`src/rtl/heater_pkg.sv`:
```
// Shared definitions for the heater actuator stage: FSM states, fault bit positions and
// the saturation ceiling common with the PID stage.
package heater_pkg;

  typedef enum logic [1:0] {
    S_IDLE  = 2'd0,
    S_RUN   = 2'd1,
    S_FAULT = 2'd2
  } state_t;

  localparam int unsigned FAULT_OT = 0;
  localparam int unsigned FAULT_WD = 1;

  localparam logic [11:0] MAX_RANGE = 12'h3F0;

endpackage

```
`src/rtl/pwm_timebase.sv`:
```
// PWM timebase: a prescaler producing ticks and a period counter wrapping every PERIOD ticks.
// Counters sit at zero whenever clear is asserted.
module pwm_timebase #(
  parameter int unsigned      WIDTH    = 12,
  parameter logic [WIDTH-1:0] PERIOD   = WIDTH'(1008),
  parameter int unsigned      PRESCALE = 16
) (
  input  logic             CLK,
  input  logic             RST_N,
  input  logic             active,
  input  logic             clear,
  output logic [WIDTH-1:0] pcnt,
  output logic             boundary
);

  localparam int unsigned PW = (PRESCALE > 1) ? $clog2(PRESCALE) : 1;

  logic [PW-1:0] presc;
  logic          tick;

  assign tick     = active && (presc == PW'(PRESCALE - 1));
  assign boundary = tick && (pcnt == PERIOD - WIDTH'(1));

  always_ff @(posedge CLK) begin
    if (!RST_N || clear) begin
      presc <= '0;
      pcnt  <= '0;
    end else if (tick) begin
      presc <= '0;
      pcnt  <= boundary ? '0 : pcnt + WIDTH'(1);
    end else if (active) begin
      presc <= presc + PW'(1);
    end
  end

endmodule

```
`src/rtl/heater_pwm.sv`:
```
// Heater actuator: captures saturated PID responses and drives a period-aligned PWM output,
// with over-temperature cutoff and a watchdog on missing PID results.
module heater_pwm
  import heater_pkg::*;
#(
  parameter int unsigned      WIDTH        = 12,
  parameter logic [WIDTH-1:0] MAX_DUTY     = WIDTH'(MAX_RANGE),
  parameter int unsigned      PRESCALE     = 16,
  parameter int unsigned      WDOG_PERIODS = 8
) (
  input  logic             CLK,
  input  logic             RST_N,
  input  logic             enable,
  input  logic [WIDTH-1:0] response,
  input  logic             computed,
  input  logic             over_temp,
  input  logic             fault_clr,
  output logic             heater_on,
  output logic [WIDTH-1:0] duty_active,
  output logic             period_start,
  output logic             fault,
  output logic [1:0]       fault_code
);

  localparam int unsigned WDW = $clog2(WDOG_PERIODS + 1);

  state_t           state;
  logic [WIDTH-1:0] duty_pend;
  logic [WIDTH-1:0] sat_resp;
  logic [WIDTH-1:0] pcnt;
  logic [WDW-1:0]   wdog_cnt;
  logic             pend_valid;
  logic             boundary;
  logic             running;
  logic             wdog_trip;
  logic             fault_entry;
  logic             run_hold;

  // Negative responses mean "cool": the heater simply stays off.
  always_comb begin
    sat_resp = response;
    if (response[WIDTH-1]) begin
      sat_resp = '0;
    end else if (response > MAX_DUTY) begin
      sat_resp = MAX_DUTY;
    end
  end

  assign running     = (state == S_RUN);
  assign wdog_trip   = running && boundary && !computed && (wdog_cnt == WDW'(WDOG_PERIODS - 1));
  assign fault_entry = (state != S_FAULT) && (over_temp || wdog_trip);
  assign run_hold    = running && enable && !fault_entry;

  pwm_timebase #(
    .WIDTH   (WIDTH),
    .PERIOD  (MAX_DUTY),
    .PRESCALE(PRESCALE)
  ) u_timebase (
    .CLK     (CLK),
    .RST_N   (RST_N),
    .active  (running),
    .clear   (!run_hold),
    .pcnt    (pcnt),
    .boundary(boundary)
  );

  always_ff @(posedge CLK) begin
    if (!RST_N) begin
      state        <= S_IDLE;
      duty_pend    <= '0;
      pend_valid   <= 1'b0;
      duty_active  <= '0;
      wdog_cnt     <= '0;
      heater_on    <= 1'b0;
      period_start <= 1'b0;
      fault        <= 1'b0;
      fault_code   <= '0;
    end else begin
      heater_on    <= 1'b0;
      period_start <= 1'b0;
      if (computed) begin
        duty_pend  <= sat_resp;
        pend_valid <= 1'b1;
        wdog_cnt   <= '0;
      end
      if (fault_entry) begin
        state                <= S_FAULT;
        fault                <= 1'b1;
        duty_active          <= '0;
        wdog_cnt             <= '0;
        fault_code[FAULT_OT] <= fault_code[FAULT_OT] | over_temp;
        fault_code[FAULT_WD] <= fault_code[FAULT_WD] | wdog_trip;
      end else begin
        unique case (state)
          S_IDLE: begin
            wdog_cnt <= '0;
            if (enable) begin
              state       <= S_RUN;
              duty_active <= computed ? sat_resp : (pend_valid ? duty_pend : '0);
              pend_valid  <= 1'b0;
            end
          end
          S_RUN: begin
            heater_on <= (pcnt < duty_active);
            if (!enable) begin
              state <= S_IDLE;
            end else if (boundary) begin
              period_start <= 1'b1;
              // A strobe landing on the boundary takes effect for the period now starting.
              if (computed) begin
                duty_active <= sat_resp;
                pend_valid  <= 1'b0;
              end else begin
                if (pend_valid) begin
                  duty_active <= duty_pend;
                  pend_valid  <= 1'b0;
                end
                wdog_cnt <= wdog_cnt + WDW'(1);
              end
            end
          end
          S_FAULT: begin
            duty_active <= '0;
            wdog_cnt    <= '0;
            if (over_temp) begin
              fault_code[FAULT_OT] <= 1'b1;
            end
            if (fault_clr && !over_temp) begin
              state      <= S_IDLE;
              fault      <= 1'b0;
              fault_code <= '0;
            end
          end
          default: state <= S_IDLE;
        endcase
      end
    end
  end

endmodule

```
`config.mk`:
```
export PLATFORM = ihp-sg13g2
export DESIGN_NAME = heater_pwm
export DESIGN_NICKNAME = d
export VERILOG_FILES = /design/src/rtl/heater_pkg.sv /design/src/rtl/pwm_timebase.sv /design/src/rtl/heater_pwm.sv
export SDC_FILE = /design/constraint.sdc
export NUM_CORES = 1
export LEC_CHECK = 0
export BUFFER_PORTS_ARGS = -buffer_cell sg13g2_buf_2
export CORE_MARGIN = 17
export CORE_UTILIZATION = 40
export CTS_CLUSTER_SIZE = 5
export DETAILED_ROUTE_END_ITERATION = 7
export PLACE_DENSITY_LB_ADDON = 0.3
export SLEW_MARGIN = 20
export SYNTH_ARGS = -nofsm -noshare
export SYNTH_HDL_FRONTEND = slang
export SYNTH_HIERARCHICAL = 1
export SYNTH_SLANG_ARGS = --single-unit
```
`constraint.sdc`:
```
create_clock -name CLK -period 2.8 [get_ports CLK]
set_clock_uncertainty 0.05 [all_clocks]
set_input_delay 0.56 -clock CLK [delete_from_list [all_inputs] [get_ports CLK]]
set_output_delay 0.56 -clock CLK [all_outputs]
set_load 0.1 [all_outputs]
```
==> results of run 1 <==
[metal layers]
layer / vias to the layer above / wire, um
Metal2: 952 / 4380
Metal5: - / 0
Metal4: 0 / 86
Metal3: 17 / 3720
Metal1: 1178 / -
[registers in the layout (all words and copies together) (netlist names)]
name	flops
state	2
pend_valid	1
fault_code	2
u_timebase/pcnt	12
wdog_cnt	4
period_start	1
heater_on	1
u_timebase/presc	4
duty_pend	10
fault	1
duty_active	11
[cell type report]
type	count	area [sq um]	share of cell area
Tie cell	50	363	0.0662
Multi-Input combinational cell	216	2100	0.383
Clock buffer	9	131	0.0238
Inverter	15	83.5	0.0152
Clock inverter	7	38.1	0.00696
Sequential cell	49	2400	0.438
Timing Repair Buffer	42	365	0.0666
[metrics by stage]
step                hold slack, ns  std cells
CTS                          0.257        388
global placement             0.239        372
detailed placement           0.243        372
finish                       0.258        388
global route                 0.280        388
floorplan                    0.229        339
[cell families (layout without fill, tap and decap cells)]
family,after synthesis,in the layout,synth area share
AND/OR/NAND/NOR,131,131,0.245
AO/OA/AOI/OAI,64,64,0.134
flip-flops,49,49,0.509
buffers and inverters,24,73,0.0423
XOR/XNOR,20,20,0.0615
other,3,50,0.00461
multiplexers,1,1,0.00384
[power groups by stage]
stage | sequential (mW) | combinational [mW] | clock [mW]
2_1_floorplan | 0.989 | 0.0445 | 0
3_3_place_gp | 0.976 | 0.0795 | 0
3_5_place_dp | 0.976 | 0.0805 | 0
4_1_cts | 0.962 | 0.0807 | 0.302
5_1_grt | 0.961 | 0.0903 | 0.331
6_report | 0.962 | 0.0817 | 0.287
[worst max-delay path, delay by kind of cell, from the launching register on]
family | cells | cell delay [ns]
buffers and inverters | 3 | 0.43
flip-flops | 1 | 0.25
multiplexers | 1 | 0.11
AND/OR/NAND/NOR | 10 | 1.49
[worst min path at each step]
stage,from,end
floorplan,duty_pend[8]$_SDFFE_PN0P_,duty_pend[8]$_SDFFE_PN0P_
global placement,duty_pend[8]$_SDFFE_PN0P_,duty_pend[8]$_SDFFE_PN0P_
detailed placement,duty_pend[9]$_SDFFE_PN0P_,duty_pend[9]$_SDFFE_PN0P_
CTS,duty_pend[9]$_SDFFE_PN0P_,duty_pend[9]$_SDFFE_PN0P_
global route,duty_pend[4]$_SDFFE_PN0P_,duty_pend[4]$_SDFFE_PN0P_
finish,duty_pend[9]$_SDFFE_PN0P_,duty_pend[9]$_SDFFE_PN0P_
[layout by cell type, fill, tap and decap left out]
cell type   n
dfrbpq_1   49
tiehi      49
nor2_1     37
buf_2      33
a21oi_1    28
nand2_1    27
inv_1      21
o21ai_1    21
nand2b_1   12
nor2b_1    12
nand3_1    12
xnor2_1    11
nand4_1    10
xor2_1      9
buf_4       9
buf_1       9
a21o_1      7
nor3_1      5
a22oi_1     5
nor4_1      4
a221oi_1    3
and2_1      3
nor4_2      2
nand3b_1    2
nand2_2     1
inv_2       1
and4_2      1
tielo       1
or3_2       1
and4_1      1
or4_2       1
mux2_1      1
==> impl_summary.md, run 1 <==
Final layout
The core utilization of the finished layout is 0.479. The diode insertion count for antenna repair is 0. The post-layout net count is 401. Of the cells placed in the final design, the portion with a size suffix greater than 1 is 0.126. The post-route cell area is 0.00548 sq mm.

The filler cells instantiated in the layout total a little under 700. The area growth from synthesis to layout is 16.1%.

Global route
The number of antenna violations at the first check in global routing is 0. The routing usage on Metal3 is 0.0974. The fraction of Metal2 tracks used by global routing is 0.145. The overall global routing resource usage is 0.0593.

The layer flagged by global routing as most heavily used is Metal2. Entering global routing, the biggest net connects 9 pins. The first global-routing pass estimated roughly 13,000 um of wire. For this run the aggregate overflow at the end of global routing stands at 0. For this run, global-route usage on Metal4 was measured as 0. The number of global-route vias before repair was 2,246.

Clocking
The number of resized instances in the post-cts repair step is 0. The clock latency reported for the late side of the worst-skew pair is 0.24 ns. The clock tree from TritonCTS is built.

Counting along the longest clock path gives a buffer depth of 2. CTS built an H-tree with a depth of 3. After clock tree synthesis, the setup repair step added 0 buffers. The clock buffer count from CTS is 9. The clock-pin transition on the worst setup and hold timing paths is 0.05 ns.

The clock net in this run drives a total of 49 sinks. The root cell of the clock tree is buf_4. The number of hold buffers added after CTS was 0.

Placed design
The post-place setup slack is 0.381 ns. The placer's final routability congestion estimate is 0.515. The count of port buffers added during placement is 33.

The post-place instance area is 0.00531 sq mm. The placed wire-length estimate is ~6400 um.

STA
Setup slack closes at 0.352 ns. Setup violations remaining at the end of the flow were counted as 0. Adding up every negative setup slack in the final design gives 0 ns. The shortest clock period the worst path allows after layout is 2.45 ns. The number of failing hold endpoints at the final stage is 0. Setup repair after global routing left no endpoint under its margin.

The worst relative slew slack is 0.869. The number of max-slew violations in the final report is 0. At the pin with the least slew margin, the transition time is 0.328 ns. Static timing analysis puts the maximum clock frequency at 409 MHz. The max-fanout violation count is 0. In the finished design, the share of the clock period the worst path needs comes to 0.874.

Setup path
Tracing the worst setup path back leads to its startpoint at state[1]$_SDFFE_PN0P_. By instance count, the cell type seen most on the critical path is nor2_1. The worst register-to-register path ends at u_timebase/pcnt[11]$_SDFFE_PP0P_. The signal on the critical path passes through nand2b_1 > inv_1 > nand4_1 > buf_1 > or3_2 > nor2_1 > nand4_1 > nor4_2 > nor2_1 > nand3_1 > nand2b_1 > buf_1 > nor2_1 > mux2_1. The critical path capture point is u_timebase/pcnt[11]$_SDFFE_PP0P_. For this design, the slowest cell found on the critical path is dfrbpq_1. The worst setup path is launched from a register. For this run, the slowest stage of the critical path takes 0.25 ns. The worst register-to-register path has a depth of 14. At the worst endpoint, the arrival time is 2.52 ns. Of all nets on the critical path, the largest fanout is 8. The flop-to-flop setup slack is 0.35 ns.

The type of the worst setup path is register to register. The startpoint identified for the worst register-to-register timing path is state[1]$_SDFFE_PN0P_. STA classifies the critical path endpoint as a register. For the worst setup path, the data required time is roughly 2.9 ns.

Logic synthesis
The dominant synthesized flop cell is dfrbpq_1. The most common cell in the synthesized netlist is dfrbpq_1. The distinct cell type count of the synthesized netlist is 33. The cell taking the most area after synthesis is dfrbpq_1. The netlist area before placement is 0.00472 sq mm. Ranked by instance count, the synthesized netlist is headed by dfrbpq_1 (49), nor2_1 (37), a21oi_1 (28). Counting flops and latches in the post-synthesis netlist gives 49. Synthesis handed over a netlist of 292 instances. By area the synthesized netlist is led by dfrbpq_1 (51%), nor2_1 (5.7%), a21oi_1 (5.4%). The sequential cell area fraction in the yosys report is 0.509. During synthesis, Yosys emitted a total of 4 warnings. Averaged over all synthesized cells, the footprint is 16.2 sq um. The area fraction of the dominant cell type after synthesis is 0.509.

Pwr
Of the total power, the share spent switching nets is 0.169. The total power is 1.33 mW. The maximum vdd ir drop is 2210 uV.

The sequential group share of total power is 0.723. Of the total power, the clock network draws 0.215. Power spread over the standard cell area amounts to 243 mW/mm^2.

The internal portion of the total power is 1.11 mW. The analysis attributes to cell leakage a power of 388 nW. The combinational cell fraction of total power is 0.061.

The net load switching power is between 200 and 250 uW.

Outcome
The run finished with clean final reports.

Floorplan
The tap cell instance count is 0. The floorplan row count is 28. The die is 143 um wide. The number of top-level pins is 35. The floorplan die height is 143 um. The core area is 0.0114 sq mm.

The die covers 0.0203 sq mm. For this configuration, the core starts out at a cell density of 0.413.

Hold path
Along the worst hold path, the cell count comes to 2. The path category of the worst min-delay check is register to register.

Routing
The DRC violations left is 0. The first-pass detailed-route iteration total is 4. Across all layers, the routed design uses roughly 2,100 vias. After detailed routing, the total wire length is 8190 um. After detailed routing, the average wire length per cell comes to between 20 and 25 um. The violation count after the first detailed-routing iteration is roughly 150. The via density per instance is 5.53. The count of nets left with antenna violations once routing finished came out at 0.

Job
Across the run, the number of max-cap violations was 0.
Power figures use the tool's default switching activity.
==> inputs of run 2 (changes only) <==
- CORE_UTILIZATION: 40 -> 55
==> run 2 against run 1 <==
  * Design area shrank 0.13%
  * Setup slack got worse by 0.027 ns
  * Count of clock-buffer cells in the layout stayed put
  * Largest power group unchanged
==> impl_summary.md, run 2 (synthesized netlist as in run 1, its figures left out) <==
STA
The final sum of negative setup slack is 0 ns. The shortest clock period the worst path allows after layout is 2.48 ns. Setup violations remaining at the end of the flow were counted as 0. The number of max-slew violations in the final report is 0. The maximum frequency from static timing analysis is 404 MHz. The max-fanout violation count is 0.

At the pin with the least slew margin, the transition time is between 0.3 and 0.4 ns. The worst relative slew slack is 0.852. The number of failing hold endpoints at the final stage is 0.

Setup repair after global routing left no endpoint under its margin. Dividing the final minimum period by the clock period gives 0.884.

Pwr
Power comes to around 1.3 mW. The leakage power figure is 199 nW. The maximum vdd ir drop is 3240 uV. Dividing total power by cell area gives a power density of approximately 240 mW/mm^2.

Placed design
Summing all placed instances gives a cell area of 0.00530 sq mm. The placed wire-length estimate is 6440 um. The placer's final routability congestion estimate is 0.488. The count of port buffers added during placement is 33.

Floorplan
The initialized floorplan defines 24 standard-cell rows. In this run the count of I/O pins placed on the die edge is 35. The core region is between 0.008 and 0.009 sq mm. The tap cell instance count is 0.

The chip width is 127 um. The die covers roughly 0.016 sq mm. The initial utilization of the core area, before any placement, comes to 0.564. The die is ~130 um tall.

Job
The number of maximum-capacitance violations is 0.

Routing
The routed layout has 2,151 vias. Once detail routing completed, the nets flagged for antenna violations numbered 0. Dividing the detail-routed wire length by the instance count gives 20.8 um. In the routed design, unresolved DRC markers number 0. After the first detailed-routing iteration, the DRC count stood at 138.

Before antenna repair, the detailed router went through 4 iterations. Dividing the detail-routed via count by the number of cells gives between 5 and 6. Wires add up to 8060 um.

Setup path
The critical path capture point type is a register. In this run the critical register-to-register path is captured at u_timebase/pcnt[11]$_SDFFE_PP0P_. The origin of the critical flop-to-flop path is state[1]$_SDFFE_PN0P_. The worst path arrival time is 2.54 ns.

The largest fanout on the critical path is 8. The worst endpoint required time is 2.87 ns. For flop-to-flop paths, the worst setup slack is roughly 0.32 ns. Counting cells, the worst reg-to-reg path comes to 14. STA classifies the critical path startpoint as a register. The critical path is of the register to register type.

Clocking
The clock tree from TritonCTS is built. The number of sinks driven by the clock tree is 49. The H-tree generated during clock tree synthesis spans 3 levels. The root cell of the clock tree is buf_4. The clock-pin transition on the worst setup and hold timing paths is 0.05 ns. For this design, the CTS-stage hold fixing added 0 buffers.

The longest clock path from root to sink contains 2 buffers. The number of resized instances in the post-cts repair step is 0. The buffers inserted during post-CTS setup optimization is 0. The clock buffer count from CTS is 9. The clock latency reported for the late side of the worst-skew pair is between 0.2 and 0.25 ns.

Final layout
From synthesis to final layout, the design area changed by 15.9%. Of the cells placed in the final design, the portion with a size suffix greater than 1 is 0.127. Counting flops per register, the top entry is u_timebase/pcnt. The post-layout net count is 400. The largest registers in the layout are u_timebase/pcnt: 12 flops, duty_active: 11 flops, duty_pend: 10 flops. 0 antenna diodes ended up in the layout. In the layout the commonest cells are dfrbpq_1 (49), tiehi (49), nor2_1 (37), buf_2 (33), a21oi_1 (28). Summing all non-filler instances in the final layout gives an area of roughly 0.0055 sq mm.

The number of flip-flops under the largest register name is 12.

Global route
Entering global routing, the biggest net connects 9 pins. The number of global-route vias before repair is 2,279. The overall global routing resource usage is 0.0746. The first-pass GRT wire length is 13,600 um. For this run the aggregate overflow at the end of global routing stands at 0.

The number of antenna violations at the first check in global routing came to 0.

Outcome
The run finished with clean final reports.

Hold path
Counting instances, the worst hold path has a depth of 2. For hold timing, the worst endpoint is duty_pend[6]$_SDFFE_PN0P_. The startpoint of the most critical hold path is duty_pend[6]$_SDFFE_PN0P_. The path category of the worst min-delay check is register to register.
## run 2: cell count changes in the layout (fill, tap and decap cells not counted)
cell,delta
buf_1,-1
## run 2: final cells by class
class                           count  area, sq um
Fill cell                         431         2890
Timing Repair Buffer               41          357
Sequential cell                    49         2400
Tie cell                           50          363
Clock buffer                        9          131
Inverter                           15         83.5
Multi-Input combinational cell    216         2100
Clock inverter                      7         38.1
## run 2: worst max-delay path by stage
stage                          startpoint                                to  slack (ns)  cells past startpoint
finish              state[1]$_SDFFE_PN0P_  u_timebase/pcnt[11]$_SDFFE_PP0P_        0.32                     14
global route        state[1]$_SDFFE_PN0P_  u_timebase/pcnt[11]$_SDFFE_PP0P_        0.07                     14
CTS                 state[1]$_SDFFE_PN0P_  u_timebase/pcnt[11]$_SDFFE_PP0P_        0.35                     14
detailed placement  state[1]$_SDFFE_PN0P_  u_timebase/pcnt[11]$_SDFFE_PP0P_        0.37                     14
global placement    state[1]$_SDFFE_PN0P_  u_timebase/pcnt[11]$_SDFFE_PP0P_        0.52                     14
floorplan           state[0]$_SDFFE_PP0P_  u_timebase/pcnt[11]$_SDFFE_PP0P_        0.75                     15
## run 2: metrics by stage
step                setup WS, ns  hold WS, ns  std cells  utilization
finish                     0.325        0.259        387        0.654
global route              0.0693        0.279        387        0.654
CTS                        0.353        0.260        387        0.654
detailed placement         0.371        0.246        371        0.634
global placement           0.516        0.239        371        0.634
floorplan                  0.752        0.229        339            -
## run 2: critical path, stage by stage (launching register included)
cell and delay, ns:
dfrbpq_1 0.25, nand2b_1 0.13, inv_1 0.11, nand4_1 0.10, buf_1 0.16, or3_2 0.22, nor2_1 0.20, nand4_1 0.22
nor4_2 0.25, nor2_1 0.14, nand3_1 0.08, nand2b_1 0.13, buf_1 0.15, nor2_1 0.05, mux2_1 0.11
## run 2: layer usage
metal	wire length [um]	GRT usage	vias up
Metal2	4440	0.193	938
Metal5	0	0	-
Metal1	-	-	1176
Metal4	231	0.00388	0
Metal3	3390	0.112	37
## run 2: power breakdown
| group | internal (mW) | switching [mW] |
|---|---|---|
| combinational | 0.0224 | 0.0592 |
| clock | 0.126 | 0.160 |
| sequential | 0.957 | 0.00546 |
| total | 1.11 | 0.225 |
==> inputs of run 3 (changes only) <==
- CORE_ASPECT_RATIO: default -> 1.5
- CORE_UTILIZATION: 55 -> 26
- RECOVER_POWER: default -> 100
==> run 3 against run 2 <==
  * Register-to-register slack gained 0.19 ns
  * Wire length grew 12%
  * Sequential power grew 0.5%
  * Count of clock-buffer cells in the layout is the same
  * Design area grew 0.76%
  * First-iteration DRC count shrank 8.7%
  * Utilization shrank 34 points
  * Sequential share of layout area shrank 0.33 points
  * Clock power grew 50%
  * Non-clock buffer count grew 1
  * Flip-flop and latch count is the same
  * Total power grew 11%
  * Critical endpoint is now u_timebase/pcnt[1]$_SDFFE_PP0P_
  * Largest power group unchanged
  * Highest routed layer is now Metal5
==> impl_summary.md, run 3 (synthesized netlist as in run 1, its figures left out) <==
Placed design
The placed wire-length estimate is approximately 7300 um. During placement, the flow inserted port buffers numbering 33. The post-place setup slack is between 0.5 and 0.6 ns. The instance count after placement with tap cells included is 372.

The congestion estimate from routability-driven global placement came to 0.496.

Setup path
The largest individual stage delay along the critical path comes from the cell dfrbpq_1. In this design, the stage delay of the slowest critical-path cell is 0.23 ns. STA puts the critical path data arrival time at 2.29 ns. Traced cell by cell, the critical path runs through nand2b_1 > inv_1 > nand4_1 > buf_1 > or3_2 > nor2_1 > nand4_1 > nor4_2 > nor2_1 > nand3_1 > nand2b_1 > buf_1 > nor2_1.

The worst register-to-register path has a depth of 13. The worst endpoint required time is 2.81 ns. Of all nets on the critical path, the largest fanout is 8. In this run the critical register-to-register path is captured at u_timebase/pcnt[1]$_SDFFE_PP0P_. The cell seen most often among critical-path stages is nor2_1.

STA classifies the critical path startpoint as a register. By startpoint and endpoint, the worst setup path is classified as register to register. The critical path capture point type is a register. The number of buffers and inverters on the critical path is 3. The family of cells with the greatest summed delay on the critical path is simple AND/OR/NAND/NOR gates.

For flop-to-flop paths, the worst setup slack is 0.52 ns. The origin of the critical flop-to-flop path is state[1]$_SDFFE_PN0P_.

STA
The count of endpoints failing setup in the final report is 0. Timing would allow up to 438 MHz. The max-fanout violation count is 0. The number of failing hold endpoints at the final stage was 0.

The final sum of negative setup slack is 0 ns. Dividing the final minimum period by the clock period gives 0.816. Setup slack closes at 0.516 ns. The number of max-slew violations in the final report came to 0. The actual transition at the worst max-transition pin is 0.575 ns.

The shortest clock period the worst path allows after layout is 2.28 ns. In this run the tightest slew margin relative to its limit is 0.771. Setup repair after global routing left no endpoint under its margin.

Floorplan
The flow inserted 0 tap cells. The floorplan die height is 199 um. The initial core utilization is 0.265. In this run the standard cell core region covers 0.0178 sq mm. The initialized floorplan defines 43 standard-cell rows.

The number of top-level pins is 35. The die is between 100 and 150 um wide. The die footprint is 0.0287 sq mm.

Final layout
The library cells used most frequently in the layout, excluding fill and tap cells, are dfrbpq_1 (49), tiehi (49), nor2_1 (37), nand2_1 (28), a21oi_1 (28). The diode insertion count for antenna repair is 0. The post-synthesis to final-layout area growth is 16.8%. For this run, the post-layout net count is around 400.

In the final layout, the share of cells above drive strength 1 is 0.0747. u_timebase/pcnt holds more flip-flops than any other register. Once layout is complete, the cells apart from fillers number 388. The largest registers in the layout are u_timebase/pcnt: 12 flops, duty_active: 11 flops, duty_pend: 10 flops. The register with the most flip-flops in the layout has 12 of them.

Hold path
The worst hold path terminates at duty_pend[7]$_SDFFE_PN0P_. The path category of the worst min-delay check is register to register. The worst hold path passes through 2 cells.

The startpoint identified for the worst hold timing path is duty_pend[7]$_SDFFE_PN0P_.

Clocking
The buffers inserted during post-CTS setup optimization is 0. The total number of H-tree levels is 3. The clock buffer count from CTS is 9. After clock tree synthesis, the repair step resized 0 gates.

In this run the deepest clock path goes through 2 buffers. The cell sitting at the root of the clock tree is a buf_8. The number of sinks driven by the clock tree is between 40 and 50. The hold-fix buffer count after cts is 0.

The clock tree from TritonCTS is built. After clock tree synthesis, the clock-pin slew on the worst setup and hold paths is approximately 0.03 ns. The clock latency reported for the late side of the worst-skew pair is around 0.18 ns.

Global route
The number of antenna violations at the first check in global routing is 0. The first-pass GRT wire length is between 10,000 and 15,000 um. The overall global routing resource usage is 0.0454.

For this run the aggregate overflow at the end of global routing stands at 0. Entering global routing, the biggest net connects 9 pins. The number of global-route vias before repair is 2,190.

Routing
The routed design uses 3440 um of Metal3 wire. After detailed routing, the average wire length per cell comes to 23.3 um. The final route contains 2,224 vias. For this block, wires on Metal2 add up to 5300 um. The first routing iteration left 126 violations. In this run the remaining antenna-violating nets after routing total 0. The first TritonRoute pass finished after 4 iterations. The final layout contains routed wiring with a total length of between 9000 and 10,000 um.

The Metal4 wirelength from detailed routing is just under 300 um. In the routed layout, each cell is associated on average with a via count of 5.73. The DRC violations left is 0.

Job
The tool flagged a number of max-cap violations equal to 0.

Outcome
The run finished with clean final reports.

Pwr
The total power per unit cell area is between 200 and 300 mW/mm^2. The maximum vdd ir drop is 1630 uV. The analysis attributes to cell leakage a power of roughly 770 nW.
## run 3: cell count changes in the layout (fill, tap and decap cells not counted), moves of 9 or more
cell   before  now
buf_8       0    9
buf_4       9    0
buf_2      33   16
buf_1       8   26
## run 3: through the flow
stage	hold WS (ns)	utilization	instance area (sq um)	power, mW
after global placement	0.243	0.298	5310	1.06
after detailed placement	0.248	0.298	5310	1.06
after CTS	0.258	0.313	5560	1.49
after global routing	0.280	0.310	5510	1.52
after floorplan	0.229	-	5060	1.03
final	0.257	0.310	5510	1.48
## run 3: worst reg2reg max path, stage delays in order, from the launching register on
cell and delay (ns):
dfrbpq_1 0.23, nand2b_1 0.13, inv_1 0.11, nand4_1 0.10, buf_1 0.15, or3_2 0.22
nor2_1 0.19, nand4_1 0.20, nor4_2 0.22, nor2_1 0.13, nand3_1 0.08, nand2b_1 0.10
buf_1 0.17, nor2_1 0.07
## run 3: where the power goes
group | switching [mW] | internal (mW)
clock network | 0.184 | 0.244
registers | 0.00574 | 0.961
logic | 0.0599 | 0.0210
## run 3: worst max-delay path by stage
stage | cells after the start | slack (ns) | start | endpoint
floorplan | 15 | 0.75 | state[0]$_SDFFE_PP0P_ | u_timebase/pcnt[11]$_SDFFE_PP0P_
global placement | 13 | 0.58 | state[1]$_SDFFE_PN0P_ | u_timebase/pcnt[2]$_SDFFE_PP0P_
detailed placement | 13 | 0.51 | state[1]$_SDFFE_PN0P_ | u_timebase/pcnt[0]$_SDFFE_PP0P_
CTS | 13 | 0.50 | state[1]$_SDFFE_PN0P_ | u_timebase/pcnt[0]$_SDFFE_PP0P_
global route | 13 | 0.24 | state[1]$_SDFFE_PN0P_ | u_timebase/presc[3]$_SDFFE_PP0P_
finish | 13 | 0.52 | state[1]$_SDFFE_PN0P_ | u_timebase/pcnt[1]$_SDFFE_PP0P_
## run 3: routing by layer
metal	global-route usage	up-vias	share of wire
Metal4	0	2	0.032
Metal5	0	-	0.00011
Metal3	0.0602	48	0.38
Metal2	0.132	996	0.59
Metal1	-	1178	-
## run 3: area by class of cell
class	count	area (sq um)
tie	50	363
fill	1220	12300
multi-input combinational	216	2080
clock inverter	7	38.1
clock buffer	9	212
inverter	15	81.6
timing repair buffer	42	334
sequential	49	2400
